$ cat config.mk
export PLATFORM = asap7
export DESIGN_NAME = dot_product_accumulator
export DESIGN_NICKNAME = d
export VERILOG_FILES = /design/src/rtl/mac_pkg.sv /design/src/rtl/dot_product_accumulator_mult.sv /design/src/rtl/dot_product_accumulator.sv
export SDC_FILE = /design/constraint.sdc
export NUM_CORES = 1
export LEC_CHECK = 0
export BUFFER_PORTS_ARGS = -buffer_cell BUFx3_ASAP7_75t_R
export CORE_MARGIN = 1
export CORE_UTILIZATION = 45
export CORNER = TC
export CTS_CLUSTER_SIZE = 28
export DETAILED_ROUTE_END_ITERATION = 10
export GPL_ROUTABILITY_DRIVEN = 0
export PLACE_DENSITY_LB_ADDON = 0.2
export SETUP_SLACK_MARGIN = 40.0
export SLEW_MARGIN = 30
export SYNTH_ARGS = -nofsm -noshare
export SYNTH_HDL_FRONTEND = slang
export SYNTH_HIERARCHICAL = 1
export SYNTH_MINIMUM_KEEP_SIZE = 0
export SYNTH_SLANG_ARGS = --single-unit
$ cat constraint.sdc
# times in ps, capacitances in fF
create_clock -name clk -period 1015 [get_ports clk]
set_input_delay 203 -clock clk [delete_from_list [all_inputs] [get_ports clk]]
set_output_delay 203 -clock clk [all_outputs]
set_load 10 [all_outputs]
$ cat src/rtl/mac_pkg.sv
// ---------------------------------------------------------------------------
// mac_pkg
// Shared definitions for the dot-product accumulator slice:
//   state_t          - two-state group FSM encoding (ACCUM, DONE)
//   DEFAULT_N_TERMS  - default number of products summed per group
//   DEFAULT_ACC_W    - default accumulator / result width
//   CNT_W            - term counter width (covers N_TERMS up to 255)
//   PROD_W           - width of one 8x8 unsigned product
// ---------------------------------------------------------------------------
package mac_pkg;

  typedef enum logic {
    ACCUM = 1'b0,
    DONE  = 1'b1
  } state_t;

  localparam int DEFAULT_N_TERMS = 4;
  localparam int DEFAULT_ACC_W   = 20;
  localparam int CNT_W           = 8;
  localparam int PROD_W          = 16;

endpackage

$ cat src/rtl/dot_product_accumulator_mult.sv
// ---------------------------------------------------------------------------
// Multiplier8x8
// Purely combinational unsigned 8x8 multiplier.
// Ports:
//   A  in  [7:0]   unsigned multiplicand
//   B  in  [7:0]   unsigned multiplier
//   P  out [15:0]  full-width unsigned product A*B
// ---------------------------------------------------------------------------
module Multiplier8x8 (
  input  logic [7:0]  A,
  input  logic [7:0]  B,
  output logic [15:0] P
);

  // Both operands are widened first so the product is formed at full width.
  assign P = 16'(A) * 16'(B);

endmodule

$ cat src/rtl/dot_product_accumulator.sv
// ---------------------------------------------------------------------------
// dot_product_accumulator
// Sums groups of unsigned 8x8 products. A group closes after N_TERMS accepted
// terms or on an accepted term flagged in_last, whichever comes first. The
// saturated sum and a sticky overflow flag are then held until the
// downstream consumer takes them.
// Parameters:
//   N_TERMS  products per group (1..255)
//   ACC_W    accumulator / result width (16..32)
// Ports:
//   clk        in   sole clock, rising edge
//   rst_n      in   asynchronous active-low reset
//   in_a/in_b  in   8-bit unsigned operands of the current term
//   in_valid   in   term inputs are valid
//   in_last    in   current term closes the group early
//   in_ready   out  a term is accepted this cycle
//   clear      in   synchronous abort of the partial group (ignored in DONE)
//   out_sum    out  group sum (saturated at 2^ACC_W-1)
//   out_ovf    out  group sum saturated
//   out_valid  out  out_sum/out_ovf hold a completed group
//   out_ready  in   downstream consumes the result
// ---------------------------------------------------------------------------
module dot_product_accumulator
  import mac_pkg::*;
#(
  parameter int N_TERMS = DEFAULT_N_TERMS,
  parameter int ACC_W   = DEFAULT_ACC_W
) (
  input  logic             clk,
  input  logic             rst_n,
  input  logic [7:0]       in_a,
  input  logic [7:0]       in_b,
  input  logic             in_valid,
  input  logic             in_last,
  output logic             in_ready,
  input  logic             clear,
  output logic [ACC_W-1:0] out_sum,
  output logic             out_ovf,
  output logic             out_valid,
  input  logic             out_ready
);

  state_t             state, state_next;
  logic [ACC_W-1:0]   acc, acc_next;
  logic [CNT_W-1:0]   cnt, cnt_next;
  logic               ovf, ovf_next;

  logic [PROD_W-1:0]  product;
  logic [ACC_W:0]     sum_wide;
  logic               accept;
  logic               group_end;

  Multiplier8x8 u_mult (
    .A (in_a),
    .B (in_b),
    .P (product)
  );

  // One extra bit on the adder exposes the carry out, which is exactly the
  // "true sum exceeds the accumulator range" condition used for saturation.
  assign sum_wide = {1'b0, acc} + (ACC_W+1)'(product);

  // A term is only taken in ACCUM; an abort in the same cycle drops it.
  assign accept = (state == ACCUM) && in_valid && !clear;

  // The counter is compared in 9 bits so N_TERMS = 255 still matches after
  // the increment without wrapping.
  assign group_end = accept &&
                     (in_last || (({1'b0, cnt} + 9'd1) == 9'(N_TERMS)));

  // Next-state and output logic: everything holds by default, accepts fold
  // the product in with saturation, and the output handshake returns the
  // block to an empty ACCUM group.
  always_comb begin
    state_next = state;
    acc_next   = acc;
    cnt_next   = cnt;
    ovf_next   = ovf;
    in_ready   = 1'b0;
    out_valid  = 1'b0;

    case (state)
      ACCUM: begin
        in_ready = 1'b1;
        if (clear) begin
          acc_next = '0;
          cnt_next = '0;
          ovf_next = 1'b0;
        end else if (accept) begin
          cnt_next = cnt + 8'd1;
          if (sum_wide[ACC_W]) begin
            acc_next = '1;
            ovf_next = 1'b1;
          end else begin
            acc_next = sum_wide[ACC_W-1:0];
          end
          if (group_end) begin
            state_next = DONE;
          end
        end
      end

      DONE: begin
        out_valid = 1'b1;
        if (out_ready) begin
          acc_next   = '0;
          cnt_next   = '0;
          ovf_next   = 1'b0;
          state_next = ACCUM;
        end
      end

      default: begin
        state_next = ACCUM;
      end
    endcase
  end

  // All state lives in this single register process; reset takes effect
  // immediately, independent of the clock.
  always_ff @(posedge clk or negedge rst_n) begin
    if (!rst_n) begin
      state <= ACCUM;
      acc   <= '0;
      cnt   <= '0;
      ovf   <= 1'b0;
    end else begin
      state <= state_next;
      acc   <= acc_next;
      cnt   <= cnt_next;
      ovf   <= ovf_next;
    end
  end

  assign out_sum = acc;
  assign out_ovf = ovf;

endmodule

Yosys cells after proc, flatten, opt, wreduce, memory -nomap -nowiden. Cells that the tools add are included.

Register bits after elaboration: 30. Input bits: 22.

Add/subtract/negate cells: 3. $mul: 1. Equal/unequal tests: 4. Muxes and demuxes: 21. Bitwise operators: 1. Reduce and logical (&&, ||, !) cells: 7.

Operators by type and width (number): 20-bit two-way mux (4); 20-bit one-hot mux with 2 select lines (1); 8-bit two-way mux (3); 20-bit by 16-bit adder with 21-bit output (1); 8-bit by 8-bit multiplier with 16-bit output (1); 8-bit one-hot mux with 2 select lines (1); 1-bit two-way mux (10); 8-bit by 1-bit adder with 9-bit output (second input constant) (1); 9-bit by 3-bit equality test with 1-bit output (second input constant) (1); 8-bit by 1-bit adder with 8-bit output (second input constant) (1); 3-bit != test (second input constant) (2); 1-bit one-hot mux with 2 select lines (2); 1-bit logical AND (3); 3-bit AND reduction (1); 2-bit != test (second input constant) (1); 2-bit AND reduction (1); 1-bit zero test (1); 1-bit logical OR (1); 1-bit inverter (1).

Longest topological paths before layout. Gate-level depths: netlist of run 1.

Depth after elaboration: 8. Depth in mapped cells: 26. Gate-level depth less buffers: 25.

Cells and area by module. The synthesis of run 1 kept the hierarchy.

By module, submodules not included: dot_product_accumulator (times used 1, cells an instance 309, area each 39.468 µm², seq. area each 11.372 µm²); Multiplier8x8 (times used 1, cells an instance 297, area each 32.455 µm², seq. area each 0.000 µm²).

Worst setup path after synthesis of run 1. OpenSTA, ideal clock, no wires.

Path kind: input -> register. Start: input in_a[1]. End: register acc[14], in the netlist out_sum[14]. Setup time: 22.6 ps. Data arrival time: 965.0 ps. Data required time: 992.4 ps. Setup slack: 27.4 ps. Stages on the path: 26. Path buffers: 1. Cell sequence: BUFx2 > AND2x2 > AND3x1 > FAx1 > XOR2x2 > FAx1 > INVx1 > FAx1 > INVx1 > FAx1 > INVx1 > FAx1 > MAJx2 > OA221x2 > OA22x2 > OR4x1 > OAI21x1 > XNOR2x2 > XNOR2x2 > AND2x2 > AND2x2 > NAND2x1 > OA211x2 > XNOR2x2 > AO21x1 > AO22x1.

Cells in the longest elaborated chain, start to end: 6.

Ends and longest elaborated chain: from (decl) (line dot_product_accumulator.sv:31) `input logic [7:0] in_a,`; 8-bit by 8-bit multiplier with 16-bit output (line dot_product_accumulator_mult.sv:16) `assign P = 16'(A) * 16'(B);`; via product[13] (line dot_product_accumulator.sv:48) `logic [PROD_W-1:0] product;`; 20-bit by 16-bit adder with 21-bit output (line dot_product_accumulator.sv:61) `assign sum_wide = {1'b0, acc} + (ACC_W+1)'(product);`; 20-bit two-way mux (line dot_product_accumulator.sv:91) `if (sum_wide[ACC_W]) begin`; 20-bit two-way mux (line dot_product_accumulator.sv:89) `end else if (accept) begin`; 20-bit two-way mux (line dot_product_accumulator.sv:85) `if (clear) begin`; 20-bit one-hot mux with 2 select lines (line dot_product_accumulator.sv:82) `case (state)`; to (signal assigned) (line dot_product_accumulator.sv:129) `acc <= acc_next;`; to (decl) (line dot_product_accumulator.sv:44) `logic [ACC_W-1:0] acc, acc_next;`.

The timed path passes the listed nets, and every way through them passes these cells. The select of a mux whose other input is x is not followed. A chain may end at the register's enable or synchronous reset.

Worst setup path in the final report of run 1.
Start: input in_b[3]. End: register acc[18], in the netlist out_sum[18].

Cells in the longest elaborated chain, start to end: 6.

Ends and longest elaborated chain: from (decl) (line dot_product_accumulator.sv:32) `input logic [7:0] in_b,`; 8-bit by 8-bit multiplier with 16-bit output (line dot_product_accumulator_mult.sv:16); via product[15] (line dot_product_accumulator.sv:48); 20-bit by 16-bit adder with 21-bit output (line dot_product_accumulator.sv:61); 20-bit two-way mux (line dot_product_accumulator.sv:91); 20-bit two-way mux (line dot_product_accumulator.sv:89); 20-bit two-way mux (line dot_product_accumulator.sv:85); 20-bit one-hot mux with 2 select lines (line dot_product_accumulator.sv:82).

The timed path passes the listed nets, and every way through them passes these cells. The select of a mux whose other input is x is not followed.

==> insert_results.sql, run 1 <==
INSERT INTO impl_metrics (metric_group, metric, value, unit) VALUES
('timing', 'timing.setup.tns', '0', 'ps'),
('clock_tree', 'cts_setup_buffers', '0', ''),
('floorplanning', 'floorplan.initialDensity', '46.0', '%'),
('setup_path', 'path_common_cell', 'FAx1', ''),
('global_route', 'first_global_vias', '5018', ''),
('setup_path', 'timing.reg2reg.setup_slack', '613', 'ps'),
('synth', 'syn_area_per_cell', '0.119', 'um2'),
('timing', 'maxClockFrequency', '1.07', 'GHz'),
('setup_path', 'crit-reg2reg-launch', 'out_sum[0]$_DFFE_PN0P_', ''),
('min_path', 'hold_critical_path_depth', '1', ''),
('clock_tree', 'numCtsBuffers', '5', ''),
('routing', 'routed-via-count', '5170', ''),
('timing', 'timing.final.crit_period', '933', 'ps'),
('floorplanning', 'die_height', '14.6', 'um'),
('final_layout', 'fillerInstances', '879', ''),
('pwr', 'power.share.clock', '6.1', '%'),
('timing', 'worst_slew_margin_rel', '36.1', '%'),
('flow_run', 'timing.max_cap.violations', '0', ''),
('pwr', 'p_sw_share', '47.2', '%'),
('global_route', 'globalRoute.totalOverflow', '0', ''),
('final_layout', 'drive_above_1_share', '42.9', '%'),
('global_route', 'grt_start_max_net_pins', '31', ''),
('global_route', 'grt_pass1_wl', '2.28', 'mm'),
('routing', 'drt_pass1_iterations', '4', ''),
('setup_path', 'crit_fanout', '15', ''),
('routing', 'wire_per_inst', '1.75', 'um'),
('setup_path', 'critical_path.endpoint', 'out_sum[18]$_DFFE_PN0P_', ''),
('setup_path', 'timing.critical_path.required', '1063', 'ps'),
('clock_tree', 'h-tree-depth', '2', ''),
('routing', 'drc', '0', ''),
('final_layout', 'layout.core_utilization', '50.9', '%'),
('synth', 'netlist_instances', '606', ''),
('final_layout', 'final-seq-area', '11.4', 'um2'),
('pwr', 'powerDensity', '6140', 'mW/mm2'),
('pwr', 'leakage_power', '0.0607', 'uW'),
('synth', 'async_reset_ff_share', '100', '%'),
('clock_tree', 'cts_buffer_depth', '2', ''),
('synth', 'yosysSeqAreaShare', '15.8', '%'),
('final_layout', 'area_delta_synth_final', '10.5', '%'),
('setup_path', 'worstPathCellList', 'BUFx3 -> AND2x4 -> AND3x1 -> FAx1 -> XOR2x2 -> FAx1 -> INVx1 -> FAx1 -> INVx1 -> FAx1 -> INVx1 -> FAx1 -> MAJx2 -> OA221x2 -> OA22x2 -> OR4x1 -> OA211x2 -> OAI21x1 -> XNOR2x2 -> NAND3x1 -> AOI211x1 -> OA21x2 -> AND2x2 -> OR4x1', ''),
('clock_tree', 'postCtsResizedCells', '0', ''),
('floorplanning', 'placeableCoreArea', '156', 'um2'),
('timing', 'final_setup_violation_count', '0', ''),
('clock_tree', 'worst_skew_late_latency', '54', 'ps'),
('final_layout', 'multi_input_area', '54.1', 'um2'),
('floorplanning', 'die_area', '214', 'um2'),
('clock_tree', 'clock-sinks', '30', ''),
('floorplanning', 'die_w', '14.6', 'um'),
('run_status', 'outcome', 'finished clean', ''),
('pwr', 'vdd.ir_drop.worst', '2.30', 'mV'),
('setup_path', 'worst_r2r_endpoint', 'out_sum[18]$_DFFE_PN0P_', ''),
('synth', 'ys_seq_elements', '30', ''),
('routing', 'final_antenna_net_count', '0', ''),
('pwr', 'power_frac_seq', '8.8', '%'),
('floorplanning', 'design.portCount', '45', ''),
('synth', 'mappedNetlistArea', '71.9', 'um2'),
('synth', 'synthesis.yosys.warnings', '33', ''),
('setup_path', 'crit_path_start_kind', 'input pin', ''),
('timing', 'timing.clock.skew', '2.77', 'ps'),
('timing', 'layout_worst_path_cycle_share', '91.9', '%'),
('min_path', 'worstHoldPathType', 'flop to flop', ''),
('final_layout', 'design.final.nets', '729', ''),
('routing', 'wl', '1.33', 'mm'),
('timing', 'timing.final.max_slew_violations', '0', ''),
('timing', 'tightest_slew', '204', 'ps'),
('timing', 'rsz0062_at_grt', 'no', ''),
('global_route', 'groute.usage.overall', '7.88', '%'),
('clock_tree', 'postCtsHoldBufs', '0', ''),
('routing', 'vias_per_cell', '6.77', ''),
('final_layout', 'antenna-diode-count', '0', ''),
('placement', 'dpl.hpwl', '1.10', 'mm');
==> sequential cells by signal, summed over array words and instances, names as in the netlist <==
name,cells
cnt,8
out_sum,20
out_ovf,1
state,1
==> logic make-up after synthesis <==
logic type / after synthesis / share of synthesized area, %
adders and majority gates: 49 / 12.6
buffers and inverters: 123 / 9.12
AOI/OAI and AO/OA: 142 / 23.4
xor gates and xnor gates: 65 / 14.6
DFF: 30 / 15.8
other: 1 / 0.0608
and+or+nand+nor: 196 / 24.4
==> worst min-delay path by stage <==
| stage | end | start |
|---|---|---|
| 2_1_floorplan | out_sum[13]$_DFFE_PN0P_ | out_sum[13]$_DFFE_PN0P_ |
| 3_3_place_gp | cnt[6]$_DFFE_PN0P_ | cnt[6]$_DFFE_PN0P_ |
| 3_5_place_dp | out_sum[13]$_DFFE_PN0P_ | out_sum[13]$_DFFE_PN0P_ |
| 4_1_cts | out_sum[13]$_DFFE_PN0P_ | out_sum[13]$_DFFE_PN0P_ |
| 5_1_grt | out_sum[13]$_DFFE_PN0P_ | out_sum[13]$_DFFE_PN0P_ |
| 6_report | out_sum[13]$_DFFE_PN0P_ | out_sum[13]$_DFFE_PN0P_ |
==> cell usage in the layout, fill, tap and decap left out, types with 2 or more instances in the layout <==
| cell | instances |
|---|---|
| AO211x2 | 3 |
| AND2x2 | 82 |
| OR3x1 | 12 |
| AND4x1 | 6 |
| NAND2x1 | 42 |
| AOI21x1 | 7 |
| MAJx2 | 13 |
| OR2x2 | 11 |
| OR4x1 | 3 |
| DFFASRHQNx1 | 30 |
| OAI22x1 | 4 |
| INVx2 | 8 |
| AO22x2 | 7 |
| AO22x1 | 14 |
| OAI21x1 | 17 |
| NAND3x1 | 2 |
| AND2x4 | 2 |
| XNOR2x2 | 43 |
| XOR2x2 | 18 |
| OA22x2 | 4 |
| AO32x1 | 6 |
| XNOR2x1 | 4 |
| NOR2x1 | 15 |
| TIEHIx1 | 30 |
| BUFx4 | 5 |
| INVx1 | 90 |
| AND3x1 | 18 |
| BUFx3 | 53 |
| OA211x2 | 14 |
| AO221x1 | 5 |
| OA222x2 | 2 |
| AO21x1 | 37 |
| AOI211x1 | 2 |
| FAx1 | 36 |
| OA21x2 | 17 |
==> cells in the mapped netlist (15+ instances only) <==
library cell  count  area share [%]
XNOR2x2          43             9.6
OAI21x1          17             2.8
FAx1             36              10
NOR2x1           15             1.8
BUFx2            19             1.9
OA21x2           17             2.4
AO21x1           37             4.5
NAND2x1          42             5.1
AND3x1           18             2.2
INVx1            90             5.5
AND2x2           84              10
XOR2x2           18             4.0
DFFASRHQNx1      30              16
==> layout make-up <==
type / count / area share (%)
multi-input combinational: 452 / 68.0
clock buffer: 8 / 1.21
tie: 30 / 1.65
tap: 92 / 3.37
inverter: 99 / 5.63
timing repair buffer: 53 / 5.83
sequential: 30 / 14.3
==> power by group through the flow <==
stage	clock (uW)	combinational (uW)	sequential, uW
detailed placement	0	415	43.5
global placement	0	412	43.4
floorplan	0	374	42.9
CTS	30.1	416	42.8
finish	29.9	416	42.8
global route	31.3	435	43.4
==> worst max-delay path: cells and delay by family <==
kind                       cells  cell delay [ps]
AOI/OAI and AO/OA              6              198
xor gates and xnor gates       2               92
adders and majority gates      6              222
buffers and inverters          4               79
and+or+nand+nor                6              182
==> routing by layer <==
metal | up-vias | global-route usage, % | routed length, um
M7 | - | 0 | 0
M6 | 0 | 0 | 0
M5 | 0 | 1.18 | 20
M4 | 25 | 1.56 | 90
M3 | 210 | 17.3 | 697
M2 | 2926 | 17.8 | 526
M1 | 2009 | - | -
==> stage by stage <==
stage,hold WS (ps),power [uW],setup slack [ps],std cells,area (um2)
2_1_floorplan,60.6,417,41.9,635,73.3
3_3_place_gp,67.2,456,29.5,756,78.5
3_5_place_dp,65.2,459,20.6,756,78.5
4_1_cts,65.7,489,77.4,764,79.5
5_1_grt,68.0,509,49.2,764,79.5
6_report,66.4,488,82.0,764,79.5
Note: power is estimated with default switching activity, not from simulation.
==> run 2: changes to the inputs <==
--- a/config.mk
+++ b/config.mk
@@ -12,6 +12,7 @@
 export CTS_CLUSTER_SIZE = 28
 export DETAILED_ROUTE_END_ITERATION = 10
 export GPL_ROUTABILITY_DRIVEN = 0
+export GPL_TIMING_DRIVEN = 0
 export PLACE_DENSITY_LB_ADDON = 0.2
 export SETUP_SLACK_MARGIN = 40.0
 export SLEW_MARGIN = 30
==> constraint.sdc (replaced) <==
# times in ps, capacitances in fF
create_clock -name clk -period 978 [get_ports clk]
set_input_delay 195.6 -clock clk [delete_from_list [all_inputs] [get_ports clk]]
set_output_delay 195.6 -clock clk [all_outputs]
set_load 10 [all_outputs]
==> insert_results.sql, run 2 (synthesis results as in run 1) <==
INSERT INTO impl_metrics (metric_group, metric, value, unit) VALUES
('routing', 'wire_per_inst', '1.73', 'um'),
('min_path', 'hold_critical_path_depth', '1', ''),
('pwr', 'vdd.ir_drop.worst', '2.12', 'mV'),
('flow_run', 'timing.max_cap.violations', '0', ''),
('pwr', 'design_power_total', '522', 'uW'),
('final_layout', 'area_delta_synth_final', '14.5', '%'),
('setup_path', 'r2r.worst_path.cells', '12', ''),
('routing', 'drc', '0', ''),
('pwr', 'powerDensity', '6340', 'mW/mm2'),
('timing', 'tightest_slew', '143', 'ps'),
('timing', 'final.hold.worst_slack', '65.8', 'ps'),
('routing', 'final_antenna_net_count', '0', ''),
('final_layout', 'design.final.nets', '754', ''),
('floorplanning', 'placeableCoreArea', '156', 'um2'),
('routing', 'drt_pass1_iterations', '4', ''),
('clock_tree', 'numCtsBuffers', '5', ''),
('final_layout', 'drive_above_1_share', '45.1', '%'),
('setup_path', 'critical_path.endpoint_type', 'flop', ''),
('setup_path', 'worst_r2r_endpoint', 'out_ovf$_DFFE_PN0P_', ''),
('timing', 'layout_worst_path_cycle_share', '93.0', '%'),
('floorplanning', 'die_area', '214', 'um2'),
('final_layout', 'mostFrequentLayoutCell', 'INVx1', ''),
('global_route', 'first_global_vias', '5102', ''),
('setup_path', 'crit_path_start_kind', 'input pin', ''),
('floorplanning', 'die_w', '14.6', 'um'),
('timing', 'timing.final.crit_period', '910', 'ps'),
('clock_tree', 'worst_setup_hold_path_clk_slew', '21', 'ps'),
('routing', 'vias_per_cell', '6.63', ''),
('final_layout', 'antenna-diode-count', '0', ''),
('setup_path', 'crit-reg2reg-launch', 'out_sum[0]$_DFFE_PN0P_', ''),
('setup_path', 'cp.arrival', '948', 'ps'),
('global_route', 'groute.usage.overall', '8.00', '%'),
('placement', 'dpl.hpwl', '1.12', 'mm'),
('global_route', 'grt_pass1_wl', '2.31', 'mm'),
('setup_path', 'setup.worst_path.class', 'input pin to flop', ''),
('global_route', 'grt_start_max_net_pins', '31', ''),
('final_layout', 'final_design_area_no_fill', '82.3', 'um2'),
('timing', 'rsz0062_at_grt', 'no', ''),
('setup_path', 'timing.critical_path.required', '1017', 'ps'),
('final_layout', 'layout_common_cells', '90 x INVx1, 79 x AND2x2, 56 x BUFx3', ''),
('timing', 'hold_viol_final', '0', ''),
('timing', 'timing.clock.skew', '3.32', 'ps'),
('setup_path', 'crit_fanout', '10', ''),
('placement', 'post_placement_worst_setup_slack', '-42.9', 'ps'),
('min_path', 'worstHoldPathType', 'flop to flop', ''),
('clock_tree', 'cts_buffer_depth', '2', ''),
('setup_path', 'timing.reg2reg.setup_slack', '583', 'ps'),
('timing', 'maxClockFrequency', '1.10', 'GHz'),
('timing', 'timing.final.max_slew_violations', '0', ''),
('run_status', 'outcome', 'finished clean', ''),
('timing', 'worst_slew_margin_rel', '55.3', '%'),
('min_path', 'worstHoldEndpoint', 'out_sum[13]$_DFFE_PN0P_', ''),
('placement', 'port_buffers', '39', ''),
('pwr', 'leakage_power', '0.0651', 'uW'),
('routing', 'routed-via-count', '5229', ''),
('clock_tree', 'clock-sinks', '30', ''),
('floorplanning', 'design.portCount', '45', ''),
('final_layout', 'layout.core_utilization', '52.7', '%'),
('floorplanning', 'die_height', '14.6', 'um'),
('floorplanning', 'rows', '46', ''),
('routing', 'wl', '1.37', 'mm'),
('routing', 'initialDrtViolationCount', '124', ''),
('final_layout', 'fillerInstances', '888', ''),
('clock_tree', 'worst_skew_late_latency', '55', 'ps'),
('min_path', 'hold_path_startpoint', 'out_sum[13]$_DFFE_PN0P_', ''),
('clock_tree', 'clock-root-buffer', 'BUFx4', ''),
('floorplanning', 'floorplan.initialDensity', '46.0', '%'),
('global_route', 'globalRoute.totalOverflow', '0', ''),
('clock_tree', 'h-tree-depth', '2', ''),
('clock_tree', 'tritoncts', 'done', ''),
('placement', 'place_area', '79.9', 'um2'),
('final_layout', 'largest_register_ff_count', '20', ''),
('timing', 'final_setup_violation_count', '0', ''),
('timing', 'fin_ws', '68.5', 'ps');
==> run 2: cell count changes in the layout (fill, tap and decap cells not counted), sizes merged <==
cell,before,now
BUF,61,85
INV,99,100
==> run 2: repair_timing <==
action / CTS / global route
hold buffers: 0 / 0
endpoints found under the setup margin: 12 / 17
setup buffers: 5 / 10
pin swaps: 4 / 11
resized for setup: 0 / 2
==> run 2: worst max-delay path by stage <==
stage / from / endpoint / slack [ps]
6_report: in_a[2] / out_ovf$_DFFE_PN0P_ / 68
5_1_grt: in_a[2] / out_ovf$_DFFE_PN0P_ / 40
4_1_cts: in_b[0] / out_ovf$_DFFE_PN0P_ / 50
3_5_place_dp: in_a[2] / out_ovf$_DFFE_PN0P_ / -43
3_3_place_gp: in_b[2] / out_ovf$_DFFE_PN0P_ / -35
2_1_floorplan: in_a[1] / out_sum[14]$_DFFE_PN0P_ / 34
==> run 2: layout make-up <==
type	instances	area (um2)	share of cell area, %
plain buffers	24	2.36	2.87
clock buffers	7	0.889	1.08
clock inverters	1	0.0875	0.106
inverters	99	4.48	5.44
multi-input cells	452	54.4	66.0
flip-flops and latches	30	11.4	13.8
well taps	92	2.68	3.26
tie cells	30	1.31	1.59
repair buffers	54	4.78	5.81
==> run 2: worst max-delay path, cell delays in order <==
cell and delay (ps):
BUFx3 15, BUFx3 27, AND2x2 30, MAJx2 33
FAx1 55, XNOR2x2 47, FAx1 51, INVx1 19
FAx1 28, INVx1 20, FAx1 27, MAJx2 38
OA221x2 32, OA22x2 29, OR4x1 40, OAI21x1 12
XNOR2x2 41, XNOR2x2 37, AND2x4 25, NAND2x1 10
AOI211x1 24, OA21x2 35, BUFx6f 24, AND3x1 26
OA21x2 21
==> run 2: per-layer routing <==
metal / global-route usage (%) / routed length [um] / vias to the layer above
M1: - / - / 2059
M4: 1.49 / 85 / 26
M2: 18.6 / 545 / 2953
M3: 17.2 / 718 / 191
M6: 0 / 0 / 0
M5: 1.18 / 18 / 0
M7: 0 / 0 / -
==> run 2: through the flow <==
stage | TNS, ps | instances
2_1_floorplan | 0 | 635
3_3_place_gp | -338 | 766
3_5_place_dp | -493 | 766
4_1_cts | 0 | 779
5_1_grt | 0 | 789
6_report | 0 | 789
==> run 2: power by group <==
| part | internal (uW) | switching [uW] | leakage, uW | total [uW] |
|---|---|---|---|---|
| logic | 227 | 220 | 0.0594 | 446 |
| registers | 34.7 | 9.75 | 0.00445 | 44.5 |
| clock network | 17.4 | 14.1 | 0.00124 | 31.5 |
| total | 279 | 243 | 0.0651 | 522 |
==> run 3: changes to the inputs <==
--- a/config.mk
+++ b/config.mk
@@ -14,6 +14,7 @@
 export GPL_ROUTABILITY_DRIVEN = 0
 export GPL_TIMING_DRIVEN = 0
 export PLACE_DENSITY_LB_ADDON = 0.2
+export RECOVER_POWER = 25
 export SETUP_SLACK_MARGIN = 40.0
 export SLEW_MARGIN = 30
 export SYNTH_ARGS = -nofsm -noshare
==> insert_results.sql, run 3 (synthesis results as in run 1) <==
INSERT INTO impl_metrics (metric_group, metric, value, unit) VALUES
('setup_path', 'crit_path_start_kind', 'input pin', ''),
('timing', 'hold_viol_final', '0', ''),
('clock_tree', 'clock-root-buffer', 'BUFx4', ''),
('final_layout', 'area_delta_synth_final', '14.4', '%'),
('min_path', 'worstHoldPathType', 'flop to flop', ''),
('placement', 'post_place_cells', '766', ''),
('floorplanning', 'rows', '46', ''),
('run_status', 'outcome', 'finished clean', ''),
('routing', 'drt_pass1_iterations', '4', ''),
('setup_path', 'crit_fanout', '10', ''),
('clock_tree', 'worst_setup_hold_path_clk_slew', '21', 'ps'),
('floorplanning', 'die_w', '14.6', 'um'),
('routing', 'final_antenna_net_count', '0', ''),
('routing', 'wl_m2', '544', 'um'),
('routing', 'm3_length', '719', 'um'),
('routing', 'wire_per_inst', '1.73', 'um'),
('floorplanning', 'die_area', '214', 'um2'),
('routing', 'drc', '0', ''),
('global_route', 'globalRoute.totalOverflow', '0', ''),
('final_layout', 'fillerInstances', '889', ''),
('clock_tree', 'h-tree-depth', '2', ''),
('clock_tree', 'numCtsBuffers', '5', ''),
('global_route', 'grt_start_max_net_pins', '31', ''),
('timing', 'rsz0062_at_grt', 'no', ''),
('setup_path', 'setup.worst_path.class', 'input pin to flop', ''),
('timing', 'maxClockFrequency', '1.10', 'GHz'),
('global_route', 'groute.usage.overall', '8.00', '%'),
('flow_run', 'timing.max_cap.violations', '0', ''),
('floorplanning', 'design.portCount', '45', ''),
('setup_path', 'critical_path.endpoint_type', 'flop', ''),
('pwr', 'powerDensity', '6350', 'mW/mm2'),
('routing', 'm4RoutedLength', '86', 'um'),
('final_layout', 'largest_register_ff_count', '20', ''),
('floorplanning', 'placeableCoreArea', '156', 'um2'),
('clock_tree', 'tritoncts', 'done', ''),
('routing', 'highest_layer', 'M5', ''),
('clock_tree', 'clock-sinks', '30', ''),
('clock_tree', 'postCtsHoldBufs', '0', ''),
('timing', 'layout_worst_path_cycle_share', '93.0', '%'),
('timing', 'final_setup_violation_count', '0', ''),
('routing', 'wl', '1.37', 'mm'),
('global_route', 'grt_pass1_wl', '2.31', 'mm'),
('final_layout', 'antenna-diode-count', '0', ''),
('timing', 'timing.final.crit_period', '910', 'ps'),
('final_layout', 'final-seq-area', '11.4', 'um2'),
('pwr', 'leakage_power', '0.0651', 'uW'),
('routing', 'routed-via-count', '5246', ''),
('final_layout', 'drive_above_1_share', '45.1', '%'),
('routing', 'initialDrtViolationCount', '130', ''),
('setup_path', 'timing.reg2reg.setup_slack', '583', 'ps'),
('final_layout', 'design.final.nets', '754', ''),
('routing', 'vias_per_cell', '6.65', ''),
('final_layout', 'multi_input_area', '54.4', 'um2'),
('final_layout', 'fin_cells', '789', ''),
('final_layout', 'mostFrequentLayoutCell', 'INVx1', ''),
('clock_tree', 'cts_buffer_depth', '2', ''),
('final_layout', 'layout_common_cells', '90 x INVx1, 79 x AND2x2, 55 x BUFx3', ''),
('timing', 'timing.clock.skew', '3.34', 'ps'),
('floorplanning', 'die_height', '14.6', 'um'),
('timing', 'tightest_slew', '143', 'ps'),
('global_route', 'first_global_vias', '5102', ''),
('floorplanning', 'floorplan.initialDensity', '46.0', '%'),
('setup_path', 'timing.critical_path.required', '1017', 'ps'),
('setup_path', 'cp.arrival', '948', 'ps'),
('placement', 'port_buffers', '39', ''),
('final_layout', 'layout.core_utilization', '52.7', '%'),
('timing', 'worst_slew_margin_rel', '55.3', '%'),
('placement', 'dpl.hpwl', '1.12', 'mm'),
('pwr', 'vdd.ir_drop.worst', '2.12', 'mV'),
('clock_tree', 'worst_skew_late_latency', '55', 'ps'),
('timing', 'timing.final.max_slew_violations', '0', '');
[run 3: timing repair]
item                       CTS  global route
setup endpoints to repair   12            17
pin swaps                    4            11
resized for setup            0             2
setup buffers                5            10
[run 3: cell type report]
class,count,share of cell area [%]
clock inverter,1,0.106
buffer,24,2.87
clock buffer,7,1.08
inverter,99,5.44
tap,92,3.26
timing repair buffer,54,5.79
sequential,30,13.8
multi-input combinational,452,66.0
tie,30,1.59
[run 3: worst max-delay path: stages]
cell and delay (ps):
BUFx3 15, BUFx3 27, AND2x2 30, MAJx2 33, FAx1 55, XNOR2x2 47, FAx1 51, INVx1 19
FAx1 28, INVx1 20, FAx1 27, MAJx2 38, OA221x2 32, OA22x2 29, OR4x1 40, OAI21x1 12
XNOR2x2 41, XNOR2x2 38, AND2x4 25, NAND2x1 10, AOI211x1 24, OA21x2 35, BUFx6f 24, AND3x1 26
OA21x2 21
[run 3: per-layer routing]
layer	vias to the layer above	track usage (%)
M6	0	0
M4	24	1.49
M7	-	0
M2	2969	18.6
M5	0	1.18
M1	2059	-
M3	194	17.2
[run 3: worst paths after layout]
kind	end	start	depth (start not counted)
max	out_ovf$_DFFE_PN0P_	in_a[2]	25
min	out_sum[13]$_DFFE_PN0P_	out_sum[13]$_DFFE_PN0P_	1
max reg2reg	out_ovf$_DFFE_PN0P_	out_sum[0]$_DFFE_PN0P_	12
min reg2reg	out_sum[13]$_DFFE_PN0P_	out_sum[13]$_DFFE_PN0P_	1
max in group asynchronous	out_sum[11]$_DFFE_PN0P_	rst_n	1
min in group asynchronous	out_sum[14]$_DFFE_PN0P_	rst_n	1
[run 3: where the power goes]
| group | leakage (uW) | switching (uW) | internal [uW] |
|---|---|---|---|
| Combinational | 0.0594 | 220 | 227 |
| Clock | 0.00124 | 14.2 | 17.4 |
| Sequential | 0.00445 | 9.75 | 34.7 |
[run 3: per-stage QoR]
stage	instance area, um2	power (uW)	setup slack, ps	setup TNS (ps)	hold WS, ps
after global routing	82.3	544	39.6	0	68.6
after global placement	79.9	472	-34.6	-338	64.0
after detailed placement	79.9	476	-42.9	-493	63.8
final	82.3	522	68.2	0	65.7
after floorplan	73.8	434	33.7	0	60.6
after CTS	81.4	511	50.3	0	64.4
